<file path="src/rtl/clock_display_pkg.sv">
// Shared definitions for the HH:MM:SS multiplexed 7-segment display.
// Holds the digit count, active-high segment codes ({g,f,e,d,c,b,a}),
// the digit index type, field limits and a binary-to-BCD helper.
package clock_display_pkg;

  localparam int NUM_DIGITS = 6;

  localparam logic [6:0] SEG_0     = 7'h3F;
  localparam logic [6:0] SEG_1     = 7'h06;
  localparam logic [6:0] SEG_2     = 7'h5B;
  localparam logic [6:0] SEG_3     = 7'h4F;
  localparam logic [6:0] SEG_4     = 7'h66;
  localparam logic [6:0] SEG_5     = 7'h6D;
  localparam logic [6:0] SEG_6     = 7'h7D;
  localparam logic [6:0] SEG_7     = 7'h07;
  localparam logic [6:0] SEG_8     = 7'h7F;
  localparam logic [6:0] SEG_9     = 7'h6F;
  localparam logic [6:0] SEG_DASH  = 7'h40;
  localparam logic [6:0] SEG_BLANK = 7'h00;

  typedef logic [2:0] digit_idx_t;

  localparam int SEC_MAX = 59;
  localparam int MIN_MAX = 59;
  localparam int HR_MAX  = 23;

  // Splits a 0..63 binary value into {tens, ones}. Tens never exceeds 6.
  function automatic logic [7:0] bin_to_bcd(input logic [5:0] v);
    logic [3:0] tens;
    logic [3:0] ones;
    tens = 4'(v / 6'd10);
    ones = 4'(v % 6'd10);
    return {tens, ones};
  endfunction

endpackage

</file>
<file path="src/rtl/clock_display_seg7_decode.sv">
// Combinational BCD to 7-segment decoder, active-high output.
// Ports:
//   bcd_i   - BCD digit 0..9
//   dash_i  - show a dash (segment g only) instead of the digit
//   blank_i - show nothing; overrides dash_i and bcd_i
//   seg_o   - segment pattern {g,f,e,d,c,b,a}, 1 = lit
module seg7_decode
  import clock_display_pkg::*;
(
  input  logic [3:0] bcd_i,
  input  logic       dash_i,
  input  logic       blank_i,
  output logic [6:0] seg_o
);

  always_comb begin
    // NOTE: every path assigns seg_o (default first), so no latch is inferred.
    seg_o = SEG_BLANK;
    if (blank_i) begin
      seg_o = SEG_BLANK;
    end else if (dash_i) begin
      seg_o = SEG_DASH;
    end else begin
      case (bcd_i)
        4'd0:    seg_o = SEG_0;
        4'd1:    seg_o = SEG_1;
        4'd2:    seg_o = SEG_2;
        4'd3:    seg_o = SEG_3;
        4'd4:    seg_o = SEG_4;
        4'd5:    seg_o = SEG_5;
        4'd6:    seg_o = SEG_6;
        4'd7:    seg_o = SEG_7;
        4'd8:    seg_o = SEG_8;
        4'd9:    seg_o = SEG_9;
        default: seg_o = SEG_BLANK;
      endcase
    end
  end

endmodule

</file>
<file path="src/rtl/clock_display.sv">
// Six-digit multiplexed 7-segment driver for HH MM SS.
// Takes a snapshot of sec/min/hr/set_mode once per scan frame (on the last
// slot of digit 5), so each frame shows one coherent time, then scans one
// digit per SCAN_DIV clocks. Hour and minute digits blink in set mode; the
// colon (dp on digits 2 and 4) is shown only outside set mode.
// Ports:
//   clk, rst  - clock, asynchronous active-high reset
//   sec, min  - binary 0..59 (larger values display as dashes)
//   hr        - binary 0..23 (larger values display as dashes)
//   set_mode  - 1 = clock being set, enables blinking
//   seg, dp   - segments {g,f,e,d,c,b,a} and decimal point, registered
//   an        - one-hot digit enable, bit i = digit i, registered
// Polarity of seg/dp/an follows SEG_ACTIVE_LOW.
module clock_display
  import clock_display_pkg::*;
#(
  parameter int SCAN_DIV       = 50000,
  parameter int BLINK_DIV      = 25000000,
  parameter bit SEG_ACTIVE_LOW = 1'b1
) (
  input  logic       clk,
  input  logic       rst,
  input  logic [5:0] sec,
  input  logic [5:0] min,
  input  logic [4:0] hr,
  input  logic       set_mode,
  output logic [6:0] seg,
  output logic       dp,
  output logic [5:0] an
);

  localparam int SCAN_W  = $clog2(SCAN_DIV);
  localparam int BLINK_W = $clog2(BLINK_DIV);
  localparam digit_idx_t LAST_DIGIT = digit_idx_t'(NUM_DIGITS - 1);

  // XOR masks apply output polarity; the reset values are the "off" levels.
  localparam logic [6:0] SEG_POL = {7{SEG_ACTIVE_LOW}};
  localparam logic [5:0] AN_POL  = {6{SEG_ACTIVE_LOW}};

  logic [SCAN_W-1:0]  scan_cnt_q, scan_cnt_d;
  digit_idx_t         digit_q, digit_d;
  logic [BLINK_W-1:0] blink_cnt_q, blink_cnt_d;
  logic               blink_phase_q, blink_phase_d;
  logic [5:0]         sec_q, min_q;
  logic [4:0]         hr_q;
  logic               set_mode_q;
  logic [6:0]         seg_q, seg_d;
  logic               dp_q, dp_d;
  logic [5:0]         an_q, an_d;

  logic       scan_tick;
  logic       snap;
  logic [7:0] sec_bcd, min_bcd, hr_bcd;
  logic       sec_bad, min_bad, hr_bad;
  logic [3:0] dig_bcd;
  logic       dig_dash, dig_blank, dp_on;
  logic [6:0] seg_raw;

  assign scan_tick = (scan_cnt_q == SCAN_W'(SCAN_DIV - 1));
  assign snap      = scan_tick && (digit_q == LAST_DIGIT);

  // Counter and blink next-state.
  always_comb begin
    scan_cnt_d = scan_tick ? '0 : scan_cnt_q + 1'b1;

    digit_d = digit_q;
    if (scan_tick) begin
      digit_d = (digit_q == LAST_DIGIT) ? '0 : digit_q + 1'b1;
    end

    // Outside set mode the blink state sits at zero, so entering set mode
    // always starts with a full visible half-period.
    blink_cnt_d   = '0;
    blink_phase_d = 1'b0;
    if (set_mode_q) begin
      if (blink_cnt_q == BLINK_W'(BLINK_DIV - 1)) begin
        blink_cnt_d   = '0;
        blink_phase_d = ~blink_phase_q;
      end else begin
        blink_cnt_d   = blink_cnt_q + 1'b1;
        blink_phase_d = blink_phase_q;
      end
    end
  end

  assign sec_bcd = bin_to_bcd(sec_q);
  assign min_bcd = bin_to_bcd(min_q);
  assign hr_bcd  = bin_to_bcd({1'b0, hr_q});
  assign sec_bad = (sec_q > 6'(SEC_MAX));
  assign min_bad = (min_q > 6'(MIN_MAX));
  assign hr_bad  = (hr_q > 5'(HR_MAX));

  // Select the BCD digit and decorations for the digit being scanned.
  always_comb begin
    dig_bcd  = 4'd0;
    dig_dash = 1'b0;
    case (digit_q)
      3'd0:    begin dig_bcd = sec_bcd[3:0]; dig_dash = sec_bad; end
      3'd1:    begin dig_bcd = sec_bcd[7:4]; dig_dash = sec_bad; end
      3'd2:    begin dig_bcd = min_bcd[3:0]; dig_dash = min_bad; end
      3'd3:    begin dig_bcd = min_bcd[7:4]; dig_dash = min_bad; end
      3'd4:    begin dig_bcd = hr_bcd[3:0];  dig_dash = hr_bad;  end
      3'd5:    begin dig_bcd = hr_bcd[7:4];  dig_dash = hr_bad;  end
      default: begin dig_bcd = 4'd0;         dig_dash = 1'b0;    end
    endcase
    // Gating with set_mode_q keeps a stale phase from blanking the first
    // clock after leaving set mode.
    dig_blank = set_mode_q && blink_phase_q && (digit_q >= 3'd2);
    dp_on     = !set_mode_q && ((digit_q == 3'd2) || (digit_q == 3'd4));
  end

  seg7_decode u_decode (
    .bcd_i   (dig_bcd),
    .dash_i  (dig_dash),
    .blank_i (dig_blank),
    .seg_o   (seg_raw)
  );

  assign seg_d = seg_raw ^ SEG_POL;
  assign dp_d  = dp_on ^ SEG_ACTIVE_LOW;
  assign an_d  = (6'b1 << digit_q) ^ AN_POL;

  // NOTE: sequential state uses non-blocking assignments only; the async
  // reset sits in the sensitivity list so outputs blank the moment rst rises.
  always_ff @(posedge clk or posedge rst) begin
    if (rst) begin
      scan_cnt_q    <= '0;
      digit_q       <= '0;
      blink_cnt_q   <= '0;
      blink_phase_q <= 1'b0;
      sec_q         <= '0;
      min_q         <= '0;
      hr_q          <= '0;
      set_mode_q    <= 1'b0;
      seg_q         <= SEG_POL;
      dp_q          <= SEG_ACTIVE_LOW;
      an_q          <= AN_POL;
    end else begin
      scan_cnt_q    <= scan_cnt_d;
      digit_q       <= digit_d;
      blink_cnt_q   <= blink_cnt_d;
      blink_phase_q <= blink_phase_d;
      if (snap) begin
        sec_q      <= sec;
        min_q      <= min;
        hr_q       <= hr;
        set_mode_q <= set_mode;
      end
      seg_q <= seg_d;
      dp_q  <= dp_d;
      an_q  <= an_d;
    end
  end

  assign seg = seg_q;
  assign dp  = dp_q;
  assign an  = an_q;

endmodule

</file>
<file path="config.mk">
export PLATFORM = ihp-sg13g2
export DESIGN_NAME = clock_display
export DESIGN_NICKNAME = d
export VERILOG_FILES = /design/src/rtl/clock_display_pkg.sv /design/src/rtl/clock_display_seg7_decode.sv /design/src/rtl/clock_display.sv
export SDC_FILE = /design/constraint.sdc
export NUM_CORES = 1
export LEC_CHECK = 0
export BUFFER_PORTS_ARGS = -buffer_cell sg13g2_buf_2
export CELL_PAD_IN_SITES_DETAIL_PLACEMENT = 0
export CELL_PAD_IN_SITES_GLOBAL_PLACEMENT = 1
export CORE_MARGIN = 35
export CORE_UTILIZATION = 44
export DETAILED_ROUTE_END_ITERATION = 10
export PLACE_DENSITY = 0.86
export SLEW_MARGIN = 15
export SYNTH_ARGS = -nofsm -noshare
export SYNTH_HDL_FRONTEND = slang
export SYNTH_SLANG_ARGS = --single-unit
</file>
<file path="constraint.sdc">
create_clock -name clk -period 1.9 [get_ports clk]
set_clock_uncertainty 0.05 [all_clocks]
set_input_delay 0.38 -clock clk [delete_from_list [all_inputs] [get_ports clk]]
set_output_delay 0.38 -clock clk [all_outputs]
set_load 0.02 [all_outputs]
</file>
## Yosys cells after proc, flatten, opt, wreduce, memory -nomap -nowiden

Memory sizes are Yosys's and may differ from the RTL's.
Cells that the tools add are included.

| storage, ports and cells | value |
|---|---|
| register bits | 77 |
| bits in read-only memories | 112 |
| input port bits | 20 |
| output and inout port bits | 14 |
| word-level logic and storage cells | 58 |
| memories | 1 |

Memory list:

| name | words | bits a word | read ports | clocked after Yosys merged registers in | write ports | RTL line | RTL |
|---|---|---|---|---|---|---|---|
| (name not given) | 16 | 7 | 1 | 0 | 0 | clock_display_seg7_decode.sv:24 | `case (bcd_i)` |

| operators by class | value |
|---|---|
| add/sub/neg operators | 3 |
| div/mod/pow operators | 6 |
| magnitude comparators | 4 |
| equality and inequality tests | 8 |
| shifts and indexed selects | 1 |
| multiplexer cells | 10 |
| bitwise gates (word level) | 4 |
| reductions and logical operators | 10 |

Operator list:

| operator | count |
|---|---|
| $mux W25 | 2 |
| $add A25 B1 Y25 const B | 1 |
| $eq A25 B25 Y1 const B | 1 |
| $pmux W4 S6 | 1 |
| $add A16 B1 Y16 const B | 1 |
| $eq A16 B16 Y1 const B | 1 |
| $mux W16 | 1 |
| $mux W7 | 2 |
| $div A6 B4 Y6 const B | 2 |
| $gt A6 B6 Y1 const B | 2 |
| $mod A6 B4 Y6 const B | 2 |
| $not A7 Y7 | 1 |
| $div A5 B4 Y6 const B | 1 |
| $eq A3 B2 Y1 const B | 2 |
| $eq A3 B3 Y1 const B | 2 |
| $mod A5 B4 Y6 const B | 1 |
| $not A6 Y6 | 1 |
| $reduce_or A2 Y1 | 3 |
| $shl A1 B3 Y6 const A | 1 |
| $gt A5 B5 Y1 const B | 1 |
| $logic_and A1 B1 Y1 | 4 |
| $add A3 B1 Y3 const B | 1 |
| $eq A3 B1 Y1 const B | 1 |
| $ge A3 B2 Y1 const B | 1 |
| other kinds (8) | 10 |

## Logic depth before layout (Yosys ltp)

Gate-level depths: netlist (run 1).

| logic depth | value |
|---|---|
| depth in word-level cells | 6 |
| depth in mapped cells | 13 |
| gate-level depth less buffers | 9 |

## Cells and area by module

Synthesis (run 1) repeated with hierarchy kept, for this count alone.

| second synthesis, totals | value |
|---|---|
| cell total of the unflattened synthesis | 414 |
| area, all modules | 7315.4 um2 |

By module, submodules not included:

| module | instances | cells each | area an instance (um2) | seq. area each (um2) |
|---|---|---|---|---|
| clock_display | 1 | 380 | 6952.5 | 3772.1 |
| seg7_decode | 1 | 34 | 362.9 | 0.0 |

## Worst setup path before layout (run 1)

No wires, ideal clock.

| path | value |
|---|---|
| path kind | register -> register |
| start | register digit_q[1] |
| end | register seg_q[3] (netlist: seg[3]) |
| data arrival time | 1.589 ns |
| setup slack | 0.138 ns |
| stages on the path, launching flop included | 12 |
| path buffers | 2 |
| period minus slack after synthesis | 1.762 ns |
| path through | dfrbpq_1 > buf_16 > buf_16 > nand3b_1 > a21o_1 > a221oi_1 > nand3b_1 > and4_1 > or4_1 > and2_2 > nor4_2 > nor3_1 |

| on the way | value |
|---|---|
| longest elaborated chain between the ends | 6 |
| elaborated cells on any way between the ends | 17 |
| classes of those cells | order compare: 1; eq/ne: 5; mux: 4; bitwise: 1; reduce/logical: 5; memory: 1 |

RTL lines:

| what | RTL line | RTL |
|---|---|---|
| from (decl) | clock_display.sv:41 | `digit_idx_t digit_q, digit_d;` |
| from (signal assigned) | clock_display.sv:140 | `digit_q <= digit_d;` |
| $eq A3 B3 Y1 (tied with other cells) | clock_display.sv:97 | `case (digit_q)` |
| $pmux W4 S6 or $reduce_or A2 Y1 (tied branches) | -- |  |
| $mem_v2 Z16 W7 or $pmux W1 S3 (tied branches) | -- |  |
| $mux W7 | clock_display_seg7_decode.sv:21 | `end else if (dash_i) begin` |
| $mux W7 (*) | clock_display_seg7_decode.sv:19 | `if (blank_i) begin` |
| $not A7 Y7 (no source line) (*) | -- |  |
| to (signal assigned) | clock_display.sv:149 | `seg_q <= seg_d;` |
| to (decl) | clock_display.sv:47 | `logic [6:0] seg_q, seg_d;` |

Every way passes the cells marked *; elsewhere a longest branch is shown, timed or not.
A chain may end at the register's enable or synchronous reset.

## Final worst setup path (run 1)

| path | value |
|---|---|
| start | register digit_q[2] |
| end | register seg_q[6] (netlist: seg[6]) |

Same word-level chain as after synthesis.

==> reports/summary.md, run 1 <==
The run finished, with violations left. The final reports fail on fanout limit. The run gives 0 as the max-cap check violation count. The tree is rooted in a buf_4. The number of register bits inferred by synthesis was 77; the largest stage delay on the critical path was 250 ps. The synthesized design devotes to its leading area cell type 49.6% of total area. The die is 201 um tall. Setup violations remaining at the end of the flow were counted as 0. Setup repair after global routing could not meet its margin everywhere.

The flow inserted 0 tap cells. Counting instances in the post-synthesis netlist gives the leading cell types as dfrbpq_1, nor2_1, inv_1, nand2_1, o21ai_1. The number of buffers and inverters on the critical path was 1; the estimated wirelength of the detail-placed design was 10.4 mm.

The final route contains 3371 vias. The logs give 34 for the number of top-level design ports and 562 for the number of nets in the layout. The tightest min-delay check is of the in -> reg type. The final-report hold violation count was 0. The maximum frequency from static timing analysis came out at 547 MHz. The count of buffers added on input and output ports is 33. The later pin in the worst-skew pair is clocked with a latency of 330 ps. Summing every instance area after synthesis gives 7600 um2. dfrbpq_1 is the most common cell in the netlist. The max-slew violation count was 0; the synthesized instance count was 449.

The setup path with the least slack is of type reg -> reg. For the pin with the worst max-slew slack, the measured transition is 275 ps. In the final layout, the share of cells above drive strength 1 is 15.3%.

The signal on the critical path passes through buf_4 > nand3b_1 > a21o_1 > a221oi_1 > nand3b_1 > and4_1 > or4_1 > and2_2 > mux2_1 > a21oi_1. In the routed design, unresolved DRC markers number 0. Among the stages of the critical path, the cell type that occurs most often is nand3b_1. The via count of the first global-routing pass came out at 3403. After clock tree synthesis, the clock-pin slew on the worst setup and hold paths is 30 ps. The final total negative setup slack is 0 ps, and the area of the placeable core is 16800 um2.

The count of synthesis-stage warnings from yosys was 1. The via density per instance works out to 6.21. At the end of routability-driven placement, the weighted congestion stood at 0.506. The smallest clock period supported by the final layout is computed as 1830 ps. For this design, the slowest cell found on the critical path is or4_1. After the first detailed-routing iteration, the DRC count stood at 113. The worst path arrival time came out at 1980 ps.

STA classifies the critical path startpoint as a register. After detailed routing, the average wire length per cell comes to 24.3 um. In this run the mean area of a mapped cell was 16.9 um2. The initial utilization of the core area, before any placement, comes to 45.2%. The clock net sink count was 77; the worst slew margin relative to its limit was 89.0%.

In this run the worst path has a maximum fanout of 8. The die covers 40600 um2. The initialized floorplan defines 34 standard-cell rows. The number of buffers on the longest clock path is 2, and the number of buffers inserted by hold repair at cts is 0. Relative to the synthesized area, the layout overhead comes to 13.6%. The tightest hold path in the finished design has a slack of 160 ps. The number of max-fanout violations in the final report came out at 1.

STA puts the critical path data required time at 2060 ps. Entering global routing, the biggest net connects 17 pins. The number of clock buffers added by TritonCTS is 17.

The worst setup path is captured at a register. Measured along the x axis, the die boundary spans 201 um. Counting the fill cells in the layout gives 947. The run gives 0 as the remaining global-route overflow. The cell type with the highest aggregate area in the netlist was dfrbpq_1. The H-tree generated during clock tree synthesis spans 4 levels. The peak supply drop is 6.66 mV. Number of nets in the synthesized netlist: 469.

Cell class contributing the biggest share of worst-path delay: simple AND/OR/NAND/NOR gates. The first global-routing pass estimated 21.0 mm of wire. Cell leakage power: 0.562 uW. By area the synthesized netlist is led by dfrbpq_1, xnor2_1, mux2_1, nor2_1, xor2_1. In the synthesized netlist the dominant register cell turns out to be dfrbpq_1. The number of unique standard cell types used by synthesis was 33; the part of the Yosys area used for sequential elements was 49.6%. TritonCTS built the clock tree.

The portion of the clock cycle consumed by the worst path in the final layout was 96.2%; the number of routed nets with antenna violations was 0. The run gives 4.48% as the global routing usage summed across all routing layers. The number of inserted diodes came out at 0. After detailed routing, the total wire length is 13.2 mm. For the initial antenna violation count, the log shows 0. Dividing total power by cell area gives a power density of 373 nW/um2.

The first TritonRoute pass finished after 4 iterations.
-- cell type report --
class,count,area [um2],share of cell area (%)
Clock buffer,17,392,4.54
Clock inverter,3,16.3,0.189
Inverter,32,176,2.04
Multi-Input combinational cell,312,3360,38.9
Sequential cell,77,3780,43.7
Timing Repair Buffer,102,916,10.6
-- metrics by stage --
step | area (um2) | utilization [%] | cells | setup WS (ps) | power [uW]
4_1_cts | 8410 | 49.9 | 526 | 4.71 | 3240
6_report | 8630 | 51.3 | 543 | 71.8 | 3220
3_5_place_dp | 7990 | 47.4 | 505 | -30.0 | 2200
5_1_grt | 8630 | 51.3 | 543 | -42.3 | 3310
3_3_place_gp | 7990 | 47.4 | 505 | 68.8 | 2200
2_1_floorplan | 7610 | - | 449 | 138 | 2180
-- placed cells by master, fill, tap and decap left out, types with 2 or more instances in the layout --
master,synthesis,final
dfrbpq_1,77,75
buf_1,16,51
nor2_1,45,45
buf_2,7,44
inv_1,32,34
nand2_1,32,30
o21ai_1,30,30
and2_1,28,28
xnor2_1,25,25
buf_8,2,21
xor2_1,19,19
mux2_1,18,18
nand3_1,12,12
a21oi_1,12,11
nor3_1,11,10
a21o_1,11,10
nand2b_1,9,9
a22oi_1,9,9
a221oi_1,9,9
nand4_1,8,8
nand3b_1,8,8
nor4_1,6,5
and3_1,5,5
and4_1,4,4
nor2b_1,3,3
nor2b_2,3,3
buf_4,1,3
nand2_2,0,2
nor4_2,1,2
dfrbpq_2,0,2
-- flip-flops by register name (all words and copies together), names as in the netlist --
name	flops
digit_q	3
sec_q	6
seg	7
min_q	6
scan_cnt_q	16
blink_cnt_q	25
blink_phase_q	1
hr_q	5
dp	1
an	6
set_mode_q	1
-- repair_timing --
| item | 4_1_cts | 5_1_grt |
|---|---|---|
| resized for setup | 2 | 20 |
| pin swaps | 1 | 15 |
| setup buffers | 1 | 17 |
| setup endpoints to repair | 2 | 7 |
-- kinds of logic (layout without fill, tap and decap cells) --
family,Yosys count,after routing,synth area share [%]
AOI/OAI and AO/OA,71,71,9.85
xor gates and xnor gates,44,44,8.40
buffers and inverters,60,154,6.66
DFF,77,77,49.6
muxes,18,18,4.30
and+or+nand+nor,179,179,21.2
-- final timing paths --
path | start | endpoint | slack [ps] | depth (start not counted)
worst max-delay path | digit_q[2] | seg[6] | 70 | 10
min in group asynchronous | rst | blink_cnt_q[18] | 250 | 2
worst min register to register | scan_cnt_q[0] | scan_cnt_q[0] | 230 | 1
worst max register to register | digit_q[2] | seg[6] | 70 | 10
max in group asynchronous | rst | sec_q[3] | 1070 | 4
worst min-delay path | sec[4] | sec_q[4] | 160 | 3
-- worst min-delay path, cell delays in order --
cell and delay, ps:
buf_2 60, nand2_1 30, o21ai_1 40
-- power by group --
group | switching, uW | internal (uW)
sequential | 0 | 2140
clock | 406 | 638
combinational | 24.8 | 14.3
total | 431 | 2790
-- per-layer routing --
layer	wire length (um)	up-vias	global-route usage, %
Metal4	490	0	0
Metal2	6580	1524	10.7
Metal3	6140	84	7.51
Metal1	-	1763	-
Metal5	0	-	0
(Power assumes the default switching activity.)
==> run 2, diff against run 1 <==
--- a/config.mk
+++ b/config.mk
@@ -9,9 +9,9 @@
 export CELL_PAD_IN_SITES_DETAIL_PLACEMENT = 0
 export CELL_PAD_IN_SITES_GLOBAL_PLACEMENT = 1
 export CORE_MARGIN = 35
-export CORE_UTILIZATION = 44
+export CORE_UTILIZATION = 45
 export DETAILED_ROUTE_END_ITERATION = 10
-export PLACE_DENSITY = 0.86
+export PLACE_DENSITY = 0.84
 export SLEW_MARGIN = 15
 export SYNTH_ARGS = -nofsm -noshare
 export SYNTH_HDL_FRONTEND = slang
==> constraint.sdc (replaced) <==
create_clock -name clk -period 2.3 [get_ports clk]
set_clock_uncertainty 0.05 [all_clocks]
set_input_delay 0.46 -clock clk [delete_from_list [all_inputs] [get_ports clk]]
set_output_delay 0.46 -clock clk [all_outputs]
set_load 0.02 [all_outputs]
==> reports/summary.md, run 2 (synthesized netlist as in run 1, its figures left out) <==
The flow ran to the end, but the final reports show violations. The checks that failed: fanout limit. Ratio of total power to cell area: 323 nW/um2. Counting the fill cells in the layout gives 911. The startpoint identified for the worst register-to-register timing path is digit_q[1]. For the clock net sink count, the log shows 77. The critical path class is reg -> reg.

The global routing usage summed across all routing layers is 4.43%, and the number of detailed-routing iterations run before antenna repair is 4. The number of nets in the layout is 530. The endpoint identified for the worst register-to-register timing path is seg[3]. Compared with the post-synthesis result, the final layout area differs by 8.64%.

Measured in cells, the most critical reg-to-reg path has a length of 11. In this run the worst setup path begins at digit_q[1]. The detailed router placed 3233 vias in this run. The post-CTS clock slew at the launch and capture registers of the worst setup and hold paths was 30 ps; the standard-cell row count was 33.

The final total negative setup slack was 0 ps. For this design, the CTS-stage hold fixing added 0 buffers. The register name with the most flops is blink_cnt_q. Derived from the worst setup path, the maximum achievable clock frequency is 469 MHz. Across the run, the number of max-cap violations was 0. The run gives 32.7% as the share of total power in the clock network.

The register with the most flip-flops in the layout has 25 of them. Traced cell by cell, the critical path runs through buf_1 > nor2b_2 > a22oi_1 > o21ai_1 > buf_1 > nand2b_1 > and4_1 > or4_1 > and2_2 > nor4_2 > nor3_1. The remaining global-route overflow is 0, and the number of well taps is 0. In the routed layout, each cell is associated on average with a via count of 6.33. The logs give 3280 for the via count of the first global-routing pass and 213 ps for the worst slack at placement.

For this run, design rule violations remaining after detail routing come to 0. The die is 200 um wide. The finished layout holds 511 standard cells, fillers aside. Final-report hold violation count: 0. The logs give 1 for the number of max-fanout violations in the final report and 2 for the number of buffers on the longest clock path.

The worst hold path begins at min[5]. The die covers 40000 um2. In this run the tool buffered the top-level ports with 33 buffer cells. The post-route netlist has 12.3% of its cells at a drive strength greater than 1. The initial antenna violation count was 0; the sequential share of power was 66.1%. The area of the placeable core is 16200 um2. The insertion delay of the later-clocked pin in the worst-skew pair was 340 ps; the number of top-level design ports was 34. In this run, CTS created clock tree buffers numbering 17.

The height of the die is 200 um. At the pin with the least slew margin, the transition time is 335 ps. For this run, the slowest stage of the critical path takes 260 ps. Counting instances, the worst hold path has a depth of 3. In this run the worst hold path is classified as in -> reg.

Most common cell after layout, fill and taps aside: dfrbpq_1. The reported net switching power came out at 364 uW. Entering global routing, the biggest net connects 17 pins. The final core utilization was 51.1%. Dividing the detail-routed wire length by the instance count gives 25.2 um.

The final layout contains routed wiring with a total length of 12.9 mm. In this run the remaining antenna-violating nets after routing total 0. The tools report the endpoint of the worst hold-timing path as min_q[5].

In this run the worst path has a maximum fanout of 8. The library cells used most frequently in the layout, excluding fill and tap cells, are dfrbpq_1, nor2_1, buf_2. In this run, placement finished with an instance count of 491. The cell leakage power came out at 0.535 uW. For this block, the initial DRC count from the detailed router was 210. VDD sags by at most 6.95 mV. The effective utilization at floorplan was 47.0%; the net switching share of the total power was 13.6%. Of the total power, combinational logic draws 1.2%. Counting I/O delays and the setup requirement, the final critical path takes 2130 ps. STA classifies the critical path startpoint as a register.

The wire-length estimate of the detail-placed layout is 10.0 mm. The most repeated library cell on the critical path was buf_1. CTS built an H-tree with a depth of 4.

The tools report the smallest hold slack as 229 ps. Setup repair after global routing left no endpoint under its margin. The worst pin sits at a relative slew slack of 86.7%. Data on the critical path is required at its endpoint by 2460 ps.

The internal portion of the total power is 2310 uW. The first global-routing pass estimated 20.4 mm of wire. Endpoint type of the worst setup path: a register. TritonCTS built the clock tree.

The portion of the clock cycle consumed by the worst path in the final layout is 92.7%. Setup violations remaining at the end of the flow were counted as 0. Library cell used as clock root buffer: buf_4. The slowest stage of the critical path is the dfrbpq_1 cell. The max-slew violation count came out at 0.

Setup slack on the worst reg-to-reg path comes out at 170 ps. Final worst setup slack: 168 ps. The logs give 2290 ps for the worst path arrival time and 0.495 for the final RePlAce weighted congestion. The repair_antennas step left the layout with diodes totalling 0.
==> run 2: timing repair <==
action | 4_1_cts | 5_1_grt
setup buffers | 0 | 0
setup endpoints to repair | 0 | 2
resized for setup | 0 | 1
==> run 2: critical path, delay by kind of cell, from the launching register on <==
kind                   cells  cell delay, ps
and+or+nand+nor            7             980
AOI/OAI and AO/OA          2             340
DFF                        1             260
buffers and inverters      2             380
==> run 2: layer usage <==
metal   wire (um)  vias to the layer above  part of all wire [%]  global-route usage, %
Metal1          -                     1699                     -                      -
Metal2       7030                     1472                    55                   11.2
Metal3       5530                       62                    43                   6.94
Metal4        290                        0                   2.3                      0
Metal5          0                        -                     0                      0
==> run 2: layout make-up <==
| class | count | area [um2] | share of cell area [%] |
|---|---|---|---|
| clock buffer | 17 | 392 | 4.74 |
| clock inverter | 3 | 16.3 | 0.198 |
| inverter | 32 | 174 | 2.11 |
| multi-input combinational | 312 | 3330 | 40.3 |
| sequential | 77 | 3770 | 45.7 |
| timing repair buffer | 70 | 581 | 7.03 |
==> run 2: how the worst max path moves through the flow <==
stage	to	slack [ps]	depth (start not counted)
floorplan	an[0]	240	1
global placement	seg[3]	300	11
detailed placement	seg[3]	210	11
CTS	seg[3]	200	11
global route	seg[3]	3	11
finish	seg[3]	170	11
==> run 2: power by group through the flow <==
| stage | sequential (uW) | clock [uW] | combinational (uW) |
|---|---|---|---|
| floorplan | 1790 | 0 | 12.4 |
| global placement | 1780 | 0 | 31.4 |
| detailed placement | 1780 | 0 | 32.5 |
| CTS | 1770 | 892 | 32.7 |
| global route | 1770 | 942 | 35.0 |
| finish | 1770 | 873 | 32.0 |
==> run 2: through the flow <==
| stage | area, um2 | power, uW |
|---|---|---|
| finish | 8260 | 2670 |
| global route | 8260 | 2740 |
| CTS | 8260 | 2690 |
| detailed placement | 7850 | 1820 |
| global placement | 7850 | 1820 |
| floorplan | 7600 | 1800 |
==> run 3, diff against run 2 <==
--- a/config.mk
+++ b/config.mk
@@ -10,9 +10,10 @@
 export CELL_PAD_IN_SITES_GLOBAL_PLACEMENT = 1
 export CORE_MARGIN = 35
 export CORE_UTILIZATION = 45
+export CTS_BUF_LIST = sg13g2_buf_8 sg13g2_buf_16
 export DETAILED_ROUTE_END_ITERATION = 10
 export PLACE_DENSITY = 0.84
-export SLEW_MARGIN = 15
+export SLEW_MARGIN = 20
 export SYNTH_ARGS = -nofsm -noshare
 export SYNTH_HDL_FRONTEND = slang
 export SYNTH_SLANG_ARGS = --single-unit
==> reports/summary.md, run 3 (synthesized netlist as in run 1, its figures left out) <==
The run finished, with violations left. The checks that failed: fanout limit. The total overflow left after global routing is 0. The endpoint of the worst hold-timing path was scan_cnt_q[2]. During I/O placement, the number of pins put on the boundary was 34. Entering global routing, the biggest net connects 17 pins.

In the detailed route, the total length drawn on Metal4 is 107 um. The global routing usage summed across all routing layers was 4.48%. Global-route wire length before repair: 20.5 mm. The routed design uses 5.56 mm of Metal3 wire. The tools report the cell leakage power as 0.524 uW. For the setup violation total in the final timing report, the log shows 0. The final critical path takes up 92.1% of the cycle.

STA classifies the critical path startpoint as a register. For the worst setup path, the data required time is 2410 ps. Count of cells along the worst register-to-register path: 11.

The die covers 40000 um2. No sink is reached through more buffers than the 2 on the longest clock path. Together, buffers and inverters on the worst path number 2. In the routed layout, each cell is associated on average with a via count of 6.36.

The final RePlAce weighted congestion is 0.495. The worst path arrival time came out at 2230 ps. The maximum frequency from static timing analysis is 472 MHz. The area of the placeable core is 16200 um2. After routing, the total negative slack on setup checks comes to 0 ps. The largest stage delay on the critical path was 250 ps. Setup repair after global routing left no endpoint under its margin.

The number of nets in the layout is 530, and the instance count along the most critical hold path is 1. The routed design has 12.9 mm of wire. Clock tree synthesis selected as its root buffer the cell buf_8. The number of max-fanout violations in the final report was 1; the count of buffers from port buffering was 33. The total DRC errors in the routed layout is 0, and the area growth from synthesis to final layout is 13.3%. Traced cell by cell, the critical path runs through buf_1 > nor2b_2 > a22oi_1 > o21ai_1 > buf_1 > nand2b_1 > and4_1 > or4_1 > and2_2 > nor4_2 > nor3_1. The post-CTS clock slew at the launch and capture registers of the worst setup and hold paths came out at 30 ps. The slack of the worst reg-to-reg path was 180 ps; the number of routed nets with antenna violations was 0. The first routing iteration left 164 violations. In this design, the largest share of critical-path delay is due to simple AND/OR/NAND/NOR gates. The clock net sink count was 77.

The worst hold-check path type was reg -> reg. The height of the die came out at 200 um. The tools report the endpoint of the most critical register-to-register path as seg[3].

The number of well taps came out at 0. The max-slew violation count is 0. STA classifies the critical path endpoint as a register.

The most repeated library cell on the critical path was buf_1. In this run the post-CTS setup repair buffer count came out at 0. Measured against its own limit, the worst slew margin works out to 86.7%. The slowest library cell on the worst path is dfrbpq_1.

The run gives 290 ps as the insertion delay of the later-clocked pin in the worst-skew pair. The number of standard cells in the layout, taps in and fillers out was 511; the final period demand of the worst path was 2120 ps. The repair_antennas step left the layout with diodes totalling 0. TritonCTS built the clock tree. The worst flop-to-flop path startpoint was digit_q[1].

The tools report the number of placed instances, taps included as 491. The library cells used most frequently in the layout, excluding fill and tap cells, are dfrbpq_1, nor2_1, buf_2. The first TritonRoute pass finished after 4 iterations.

Leaving out fill and tap cells, the most frequent cell in the layout is dfrbpq_1. Post-CTS repair changed the size of 0 cells. The register with the most flip-flops in the layout has 25 of them. The per-cell routed wire length was 25.3 um; the via count of the first global-routing pass was 3260.

Register name with the most flops: blink_cnt_q. The peak supply drop was 7.34 mV; the standard-cell row count was 33. Startpoint of the tightest hold check path: scan_cnt_q[2]. The estimated wirelength of the detail-placed design is 10.0 mm, and the measured slew at the worst slew-check pin is 334 ps.

For the final-report hold violation count, the log shows 0. The ratio of total power to cell area was 380 nW/um2; the total CTS buffers was 17. In the final layout, the share of cells above drive strength 1 is 12.1%. Of all nets on the critical path, the largest fanout is 8. For this block, the via count after detailed routing is 3249. Hold repair after CTS inserted 0 buffers. The floorplan die width was 200 um.

The wire length on Metal2 is 7.26 mm, and the initial antenna violation count is 0. The run gives 47.0% as the effective utilization at floorplan. Across the run, the number of max-cap violations was 0. Critical path class: reg -> reg. The H-tree was split into 4 levels.
-- run 3: cell count changes in the layout (fill, tap and decap cells not counted) --
cell	delta
buf_16	+16
buf_2	-1
buf_8	-15
buf_4	-1
buf_1	+1
-- run 3: final cells by class --
cell class	instances	area (um2)
Inverter	32	174
Clock inverter	3	16.3
Multi-Input combinational cell	312	3330
Sequential cell	77	3770
Timing Repair Buffer	70	579
Fill cell	881	7550
Clock buffer	17	749
-- run 3: stage by stage --
stage	setup WS (ps)	hold slack (ps)	util, %	cell area [um2]	power, uW
after floorplan	244	209	-	7600	1800
after global placement	305	220	48.6	7850	1820
after detailed placement	213	223	48.6	7850	1820
after CTS	209	233	53.3	8620	3290
after global routing	7.75	236	53.3	8620	3350
final	181	231	53.3	8620	3270
-- run 3: worst reg2reg max path, stage delays in order (launching register included) --
cell      delay [ps]
dfrbpq_1         250
buf_1            190
nor2b_2          200
a22oi_1          130
o21ai_1          200
buf_1            190
nand2b_1          80
and4_1           110
or4_1            250
and2_2           130
nor4_2           150
nor3_1            70
-- run 3: worst max path at each step --
stage	start	end	slack, ps	cells after the start
floorplan	rst	an[0]	240	1
global placement	digit_q[1]	seg[3]	300	11
detailed placement	digit_q[1]	seg[3]	210	11
CTS	digit_q[1]	seg[3]	210	11
global route	digit_q[1]	seg[1]	8	11
finish	digit_q[1]	seg[3]	180	11
-- run 3: metal layers --
layer | vias to the layer above | share of wire (%) | GRT usage, %
Metal5 | - | 0 | 0
Metal4 | 0 | 0.83 | 0
Metal2 | 1519 | 56 | 11.3
Metal1 | 1700 | - | -
Metal3 | 30 | 43 | 7.04
-- run 3: where the power goes --
group          total, uW  switching [uW]  internal (uW)
clock network       1470             426           1040
registers           1770               0           1770
logic               32.1            20.1           12.0
